<file path="src/rtl/arcino_prefetch_buffer_mo.sv">
// ARCINO instruction prefetcher with pipelined memory requests and a registered
// instruction FIFO; branches flush the FIFO and discard in-flight responses.
module arcino_prefetch_buffer_mo #(
    parameter int          FIFO_DEPTH      = 4,
    parameter int          MAX_OUTSTANDING = 2,
    parameter logic [31:0] RESET_ADDR      = 32'h0000_0000
) (
    input  logic        clk_i,
    input  logic        rst_ni,
    input  logic        req_i,
    input  logic        branch_i,
    input  logic [31:0] addr_i,
    input  logic        ready_i,
    output logic        valid_o,
    output logic [31:0] rdata_o,
    output logic [31:0] addr_o,
    output logic        instr_req_o,
    input  logic        instr_gnt_i,
    output logic [31:0] instr_addr_o,
    input  logic [31:0] instr_rdata_i,
    input  logic        instr_rvalid_i,
    output logic        busy_o
);

    localparam int FPW = (FIFO_DEPTH > 1) ? $clog2(FIFO_DEPTH) : 1;
    localparam int FCW = $clog2(FIFO_DEPTH + 1);
    localparam int OPW = (MAX_OUTSTANDING > 1) ? $clog2(MAX_OUTSTANDING) : 1;
    localparam int OCW = $clog2(MAX_OUTSTANDING + 1);

    logic [31:0]    next_addr;
    logic           req_pending;
    logic [OCW-1:0] outstanding_cnt;
    logic [OCW-1:0] discard_cnt;

    logic [31:0]    fifo_rdata [FIFO_DEPTH];
    logic [31:0]    fifo_addr  [FIFO_DEPTH];
    logic [FPW-1:0] fifo_wptr;
    logic [FPW-1:0] fifo_rptr;
    logic [FCW-1:0] fifo_count;

    // Granted addresses in request order, so each response can be tagged.
    logic [31:0]    oq_addr [MAX_OUTSTANDING];
    logic [OPW-1:0] oq_wptr;
    logic [OPW-1:0] oq_rptr;

    logic [31:0] branch_target;
    logic [31:0] live_level;
    logic        issue_ok;
    logic        grant;
    logic        rvalid_eff;
    logic        drop;
    logic        push;
    logic        pop;

    assign branch_target = addr_i & 32'hFFFF_FFFC;

    // Responses with nothing outstanding are stale (e.g. issued before a reset).
    assign rvalid_eff = instr_rvalid_i & (outstanding_cnt != '0);

    // Entries that will eventually occupy the FIFO: buffered plus live in-flight.
    assign live_level = 32'(fifo_count) + 32'(outstanding_cnt) - 32'(discard_cnt);
    assign issue_ok   = (32'(outstanding_cnt) < 32'(MAX_OUTSTANDING)) &&
                        (branch_i || (live_level < 32'(FIFO_DEPTH)));

    assign instr_req_o  = req_pending | (req_i & issue_ok);
    assign instr_addr_o = branch_i ? branch_target : next_addr;
    assign grant        = instr_req_o & instr_gnt_i;

    assign drop = rvalid_eff & (branch_i | (discard_cnt != '0));
    assign push = rvalid_eff & ~drop;

    assign valid_o = (fifo_count != '0);
    assign pop     = valid_o & ready_i & ~branch_i;
    assign rdata_o = valid_o ? fifo_rdata[fifo_rptr] : 32'h0;
    assign addr_o  = valid_o ? fifo_addr[fifo_rptr]  : 32'h0;
    assign busy_o  = (outstanding_cnt != '0) | instr_req_o;

    // NOTE: sequential state uses non-blocking assignments so every register
    // samples the pre-edge values regardless of statement order.
    always_ff @(posedge clk_i) begin
        if (!rst_ni) begin
            next_addr       <= RESET_ADDR;
            req_pending     <= 1'b0;
            outstanding_cnt <= '0;
            discard_cnt     <= '0;
            fifo_wptr       <= '0;
            fifo_rptr       <= '0;
            fifo_count      <= '0;
            oq_wptr         <= '0;
            oq_rptr         <= '0;
        end else begin
            req_pending <= instr_req_o & ~instr_gnt_i;

            if (branch_i) begin
                next_addr <= grant ? branch_target + 32'd4 : branch_target;
            end else if (grant) begin
                next_addr <= next_addr + 32'd4;
            end

            outstanding_cnt <= outstanding_cnt + OCW'(grant) - OCW'(rvalid_eff);

            if (branch_i) begin
                discard_cnt <= outstanding_cnt - OCW'(rvalid_eff);
            end else if (rvalid_eff && (discard_cnt != '0)) begin
                discard_cnt <= discard_cnt - OCW'(1);
            end

            if (grant) begin
                oq_wptr <= (oq_wptr == OPW'(MAX_OUTSTANDING - 1)) ? '0 : oq_wptr + OPW'(1);
            end
            if (rvalid_eff) begin
                oq_rptr <= (oq_rptr == OPW'(MAX_OUTSTANDING - 1)) ? '0 : oq_rptr + OPW'(1);
            end

            if (branch_i) begin
                fifo_wptr  <= '0;
                fifo_rptr  <= '0;
                fifo_count <= '0;
            end else begin
                if (push) begin
                    fifo_wptr <= (fifo_wptr == FPW'(FIFO_DEPTH - 1)) ? '0 : fifo_wptr + FPW'(1);
                end
                if (pop) begin
                    fifo_rptr <= (fifo_rptr == FPW'(FIFO_DEPTH - 1)) ? '0 : fifo_rptr + FPW'(1);
                end
                fifo_count <= fifo_count + FCW'(push) - FCW'(pop);
            end

            assert (!(push && !pop && (fifo_count == FCW'(FIFO_DEPTH))))
                else $error("prefetch FIFO overflow");
        end
    end

    // NOTE: storage arrays carry no reset; the pointers and counters alone
    // decide which entries are meaningful.
    always_ff @(posedge clk_i) begin
        if (grant) begin
            oq_addr[oq_wptr] <= instr_addr_o;
        end
        if (push) begin
            fifo_rdata[fifo_wptr] <= instr_rdata_i;
            fifo_addr[fifo_wptr]  <= oq_addr[oq_rptr];
        end
    end

endmodule

</file>
<file path="config.mk">
export PLATFORM = asap7
export DESIGN_NAME = arcino_prefetch_buffer_mo
export DESIGN_NICKNAME = d
export VERILOG_FILES = /design/src/rtl/arcino_prefetch_buffer_mo.sv
export SDC_FILE = /design/constraint.sdc
export NUM_CORES = 1
export LEC_CHECK = 0
export BUFFER_PORTS_ARGS = -buffer_cell BUFx2_ASAP7_75t_R
export CORE_ASPECT_RATIO = 1.1
export CORE_MARGIN = 2
export CORE_UTILIZATION = 45
export CORNER = BC
export DETAILED_ROUTE_END_ITERATION = 6
export PLACE_DENSITY_LB_ADDON = 0.12
export SLEW_MARGIN = 10
export SYNTH_ARGS = -nofsm -noshare
export SYNTH_HDL_FRONTEND = slang
export SYNTH_SLANG_ARGS = --single-unit
</file>
<file path="constraint.sdc">
# times in ps, capacitances in fF
create_clock -name clk_i -period 360 [get_ports clk_i]
set_input_delay 72 -clock clk_i [delete_from_list [all_inputs] [get_ports clk_i]]
set_output_delay 72 -clock clk_i [all_outputs]
set_load 3 [all_outputs]
</file>
== Yosys cells after proc, flatten, opt, wreduce, memory -nomap -nowiden ==
Memories as Yosys holds them, arrays and structs flattened. A register that Yosys moved wholly into a read port is not among the register bits.
Cells that the tools add are included.

* Flip-flop bits (word level): 46
* Memories: 3
* Output and inout port bits: 99
* Bits of input ports: 71
* RAM bits: 320

{| class="wikitable"
|+ Memory list
! memory !! depth !! width !! rd ports !! clocked after memory_dff !! wr ports !! line !! source
|-
| fifo_addr || 4 || 32 || 1 || 1 || 1 || 36 || <nowiki>logic [31:0] fifo_addr [FIFO_DEPTH];</nowiki>
|-
| fifo_rdata || 4 || 32 || 1 || 1 || 1 || 35 || <nowiki>logic [31:0] fifo_rdata [FIFO_DEPTH];</nowiki>
|-
| oq_addr || 2 || 32 || 1 || 1 || 1 || 42 || <nowiki>logic [31:0] oq_addr [MAX_OUTSTANDING];</nowiki>
|}

* Add/subtract/negate cells: 14
* Reductions and logical operators: 9
* Equality and inequality tests: 2
* Bitwise gates (word level): 15
* Multiplexer cells: 22
* $lt $le $gt $ge: 2

{| class="wikitable"
|+ Operators by type and width
! kind !! count
|-
| 32-bit two-way mux || 6
|-
| 32-bit by 3-bit adder with 32-bit output (second input constant) || 2
|-
| 32-bit by 3-bit less-than comparator with 1-bit output (second input constant) || 1
|-
| 2-bit two-way mux || 8
|-
| 1-bit bitwise AND || 8
|-
| 1-bit two-way mux || 8
|-
| 2-bit nonzero test || 4
|-
| 4-bit by 2-bit subtractor with 5-bit output || 1
|-
| 2-bit by 1-bit adder with 2-bit output (second input constant) || 2
|-
| 3-bit by 2-bit adder with 4-bit output || 1
|-
| 2-bit == test (second input constant) || 2
|-
| 1-bit NOT || 4
|-
| 2-bit by 1-bit subtractor with 2-bit output || 2
|-
| 3-bit by 1-bit adder with 3-bit output || 1
|-
| 1-bit bitwise OR || 3
|-
| 3-bit nonzero test || 1
|-
| 3-bit by 1-bit subtractor with 3-bit output || 1
|-
| 1-bit adder (second input constant) || 2
|-
| 2-bit by 1-bit adder with 2-bit output || 1
|-
| 1-bit logical AND || 2
|-
| 2-bit less-than comparator (second input constant) || 1
|-
| 2-bit OR reduction || 1
|-
| 2-bit by 1-bit subtractor with 2-bit output (second input constant) || 1
|-
| 1-bit logical OR || 1
|}

== Logic depth before layout (Yosys ltp) ==
* Depth in word-level cells: 10
* Gate-level depth with buffers: 11

== Least setup slack after synthesis ==
Ideal clock, no wire load.

* Kind: flip-flop to flip-flop
* Start point: register outstanding_cnt[1]
* End point: memory oq_addr[0][19]
* Data arrival time: 298.6 ps
* Path buffers: 3
* Stages on the path, launching flop included: 12
* Required time: 344.9 ps
* Path slack: 46.3 ps
* Library setup time: 15.1 ps
* Path through: DFFHQNx1 -> BUFx2 -> INVx1 -> FAx1 -> AOI21x1 -> AO221x1 -> OA31x2 -> BUFx2 -> NAND2x1 -> BUFx2 -> NAND2x1 -> OA21x2

* Cells in the longest elaborated chain, start to end: 10
* Elaborated cells on any way between the ends: 11
* Those cells by class: add/sub (2); order compare (2); mux (2); bitwise (3); reduce/logical (2)

{| class="wikitable"
|+ Ends and longest elaborated chain
! what !! line !! source
|-
| start, declared || 32 || <nowiki>logic [OCW-1:0] outstanding_cnt;</nowiki>
|-
| start signal, assigned || 100 || <nowiki>outstanding_cnt <= outstanding_cnt + OCW'(grant) - OCW'(rvalid_eff);</nowiki>
|-
| 3-bit by 2-bit adder with 4-bit output || 61 || <nowiki>assign live_level = 32'(fifo_count) + 32'(outstanding_cnt) - 32'(discard_cnt);</nowiki>
|-
| 4-bit by 2-bit subtractor with 5-bit output || 61 ||
|-
| 32-bit by 3-bit less-than comparator with 1-bit output || 63 || <nowiki>(branch_i || (live_level < 32'(FIFO_DEPTH)));</nowiki>
|-
| 1-bit logical OR || 63 ||
|-
| 1-bit logical AND (*) || 62 || <nowiki>assign issue_ok = (32'(outstanding_cnt) < 32'(MAX_OUTSTANDING)) &&</nowiki>
|-
| 1-bit bitwise AND (*) || 65 || <nowiki>assign instr_req_o = req_pending | (req_i & issue_ok);</nowiki>
|-
| 1-bit bitwise OR (*) || 65 ||
|-
| 1-bit bitwise AND (*) || 67 || <nowiki>assign grant = instr_req_o & instr_gnt_i;</nowiki>
|-
| 1-bit two-way mux (*) || 137 || <nowiki>if (grant) begin</nowiki>
|-
| 1-bit two-way mux (implied by the code) (*) || 138 || <nowiki>oq_addr[oq_wptr] <= instr_addr_o;</nowiki>
|-
| end, declared || 42 ||
|}

Every way passes the cells marked *; elsewhere a longest branch is shown, timed or not.

== Worst setup path in the final report ==
* Start point: register outstanding_cnt[1]
* End point: output busy_o

* Cells in the longest elaborated chain, start to end: 8
* Elaborated cells on any way between the ends: 10
* Those cells by class: add/sub (2); order compare (2); bitwise (3); reduce/logical (3)

{| class="wikitable"
|+ Ends and longest elaborated chain
! what !! line !! source
|-
| 3-bit by 2-bit adder with 4-bit output || 61 ||
|-
| 4-bit by 2-bit subtractor with 5-bit output || 61 ||
|-
| 32-bit by 3-bit less-than comparator with 1-bit output || 63 ||
|-
| 1-bit logical OR || 63 ||
|-
| 1-bit logical AND || 62 ||
|-
| 1-bit bitwise AND || 65 ||
|-
| 1-bit bitwise OR || 65 ||
|-
| 1-bit bitwise OR (*) || 76 || <nowiki>assign busy_o = (outstanding_cnt != '0) | instr_req_o;</nowiki>
|-
| end, declared || 22 || <nowiki>output logic busy_o</nowiki>
|}

Marks and branches as above.

==> results.toml <==
[outcome]
status = "finished, violations left"
violations = "negative setup slack"

[setup_path]
path_buf_inv = 4
r2r-end = "next_addr[4]"
crit_family = "simple AND/OR/NAND/NOR gates"
end_kind = "output port"
crit_fanout = 4
required_ps = 288
ff2ff_path_depth = 11
crit_type = "register to output port"
timing.rr.start = "outstanding_cnt[1]"
worstPathArrival_ps = 295
path_depth = 10
cpMaxStageDelayCell = "DFFHQNx1"
cp_cell_sequence = "INVx2 > FAx1 > BUFx3 > AOI21x1 > NOR3x1 > OR3x1 > INVx1 > OAI21x1 > OR2x2 > BUFx6f"
critical-path-max-stage-delay_ps = 42
regToRegSetupSlack_ps = 25
cp-start-kind = "register"

[worst_hold_path]
holdPathEnd = "fifo_rdata[1][4]"
hold_start = "instr_rdata_i[4]"
hp-class = "primary input to register"
hold_path_depth = 2

[route]
num_vias = 17677
ant_nets = 0
finalWirelength_um = 5480
wl_per_cell_um = 2.29
drcViolationCount = 0
vias_per_cell = 7.38
firstDrtPassIters = 4
drtIter0Drc = 386

[logic_synthesis]
syn_area_per_cell_um2 = 0.124
seq_area_frac_synth_pct = 40.2
yosys_register_bits = 361
synth.distinct_cells = 37
synthFlopType = "DFFHQNx1"
ys_warn_count = 1
async_flop_share_pct = 0
synthCells = 2114
netlist_area_um2 = 262

[power_and_ir_drop]
irDropWorstVdd_mv = 5.78
cellPowerDensity_nw_per_um2 = 16500
clkPwrFrac_pct = 24.3
p_sw_w = 0.00130
seqPwrFrac_pct = 48.7
p_int_w = 0.00336
power_leakage_nw = 183
swShare_pct = 27.9
combPwrFrac_pct = 27.0

[placed_design]
gp_congestion = 0.552
io_buffers = 165
hpwl_um = 3720
placed_area_um2 = 273

[run]
cap_violations = 0

[floorplanning]
fp.dieW_um = 27.0
io_pins = 170
core_area_um2 = 575
dieArea_um2 = 790
die_h_um = 29.3
rows = 93
start_util_pct = 45.5

[layout]
drive_gt1_share_pct = 30.7
most-common-layout-cells = "DFFHQNx1, AO21x1, NOR2x1"
syn_to_final_growth_pct = 7.97
fill_cells = 2980
num_antenna_cells = 0
fin_nets = 2269
finish.instance_area_um2 = 282
layout_commonest_cell = "DFFHQNx1"

[clock_network]
insertion_delay_ps = 71
cts_tree = "done"
numClockSinks = 361
cts_buffer_depth = 3
cts_made_buffers = 20
cts_hold_buf = 0
cts-root-buf = "BUFx8"
cts_htree_levels = 1
cts.clk_slew.worst_paths_ps = 14

[timing]
max_freq_ghz = 2.73
finalCritPeriodShare_pct = 102
tightest_slew_ps = 123
setup_slack_ps = -6.58
hold_violations = 0
drv_slew = 0
rsz0062_at_grt = "yes"
slew_headroom_pct = 61.5
finalSetupViolations = 2
whs_ps = 19.3
fin_crit_ps = 367
fin_skew_ps = 8.25
final.setup.tns_ps = -8.02

[global_route]
grt.overflow.total = 0
busiest_layer = "M2"
m2_usage_pct = 19.6
grt_pass1_vias = 15813
grt_max_degree = 89
m3_usage_pct = 16.3
grt_pass1_wl_um = 8450
use_m4_pct = 1.99
grt_usage_pct = 8.04
-- layer usage --
metal	share of wire [%]	routed length, um	vias to the layer above
M1	-	-	7209
M2	43	2370	9616
M3	47	2600	754
M4	7.8	430	98
M5	1.6	85	0
M6	0	0	0
M7	0	0	-
-- power groups by stage --
stage	clock [W]	combinational (W)	sequential (W)
final	0.00113	0.00126	0.00227
after global placement	0	0.00123	0.00232
after floorplan	0	0.00112	0.00229
after detailed placement	0	0.00125	0.00232
after global routing	0.00119	0.00132	0.00228
after CTS	0.00115	0.00126	0.00227
-- how the worst max path moves through the flow --
| stage | startpoint | end | slack [ps] |
|---|---|---|---|
| 2_1_floorplan | outstanding_cnt[1] | oq_addr[0][19] | 46 |
| 3_3_place_gp | outstanding_cnt[1] | oq_addr[1][30] | 32 |
| 3_5_place_dp | outstanding_cnt[1] | oq_addr[1][30] | 27 |
| 4_1_cts | outstanding_cnt[1] | busy_o | -12 |
| 5_1_grt | fifo_count[1] | busy_o | -17 |
| 6_report | outstanding_cnt[1] | busy_o | -7 |
-- repair_timing --
| action | CTS | global route |
|---|---|---|
| endpoints found under the setup margin | 2 | 9 |
| pin swaps | 5 | 5 |
| resized for setup | 3 | 5 |
| setup buffers | 8 | 6 |
-- registers in the layout, summed over array words and instances (netlist names), 2 cells and up, named ones only --
register and cells:
fifo_rptr 2, oq_addr 62, discard_cnt 2, outstanding_cnt 2
next_addr 30, fifo_count 3, fifo_wptr 2, fifo_rdata 128
fifo_addr 124
-- layout make-up --
cell class | instances | area, um^2 | area share (%)
Tap cell | 186 | 5.42 | 1.92
Tie cell | 2 | 0.0875 | 0.0310
Clock inverter | 6 | 0.496 | 0.175
Clock buffer | 30 | 7.58 | 2.68
Sequential cell | 361 | 105 | 37.3
Multi-Input combinational cell | 1386 | 136 | 48.1
Timing Repair Buffer | 223 | 18.7 | 6.63
Inverter | 202 | 8.85 | 3.13
-- cells in the mapped netlist (all sizes together) (2+ instances only) --
cell / instances / area [um^2]
OA31: 4 / 0.875
NAND3: 2 / 0.321
AO221: 3 / 0.437
FA: 2 / 0.408
AND4: 21 / 2.14
OR5: 6 / 0.714
XOR2: 14 / 2.25
AOI21: 15 / 1.75
AO22: 2 / 0.262
AOI211: 5 / 0.875
NOR3: 2 / 0.321
NAND2: 230 / 20.1
AO32: 8 / 0.933
OA211: 146 / 17.0
OAI22: 2 / 0.292
OR2: 9 / 0.787
OR3: 55 / 4.81
OA21: 182 / 18.6
AND2: 31 / 2.71
AND5: 8 / 0.933
INV: 202 / 8.84
BUF: 164 / 12.1
AO21: 281 / 24.6
OAI21: 20 / 2.33
XNOR2: 20 / 3.21
AND3: 28 / 2.45
DFFHQN: 361 / 105
AOI221: 3 / 0.612
AO33: 2 / 0.292
NOR2: 272 / 23.8
OR4: 11 / 1.12
-- through the flow --
stage                     power [W]  std cells  worst slack, ps  utilization, %
final                       0.00465       2396            -6.58            49.1
after global routing        0.00479       2396            -17.3            49.1
after CTS                   0.00468       2390            -12.3            49.0
after detailed placement    0.00357       2346             26.6            47.5
after global placement      0.00355       2346             31.9            47.5
after floorplan             0.00341       2115             46.3               -
-- cell families after synthesis --
kind of cell / Yosys count / share of synthesized area, %
other cells: 1 / 0.0167
simple gates: 675 / 23.0
fa+ha+maj: 2 / 0.156
xor+xnor: 34 / 2.08
compound gates: 675 / 26.5
buf+inv: 366 / 8.01
flops: 361 / 40.2
No activity file was read; power rests on OpenSTA's default activity.
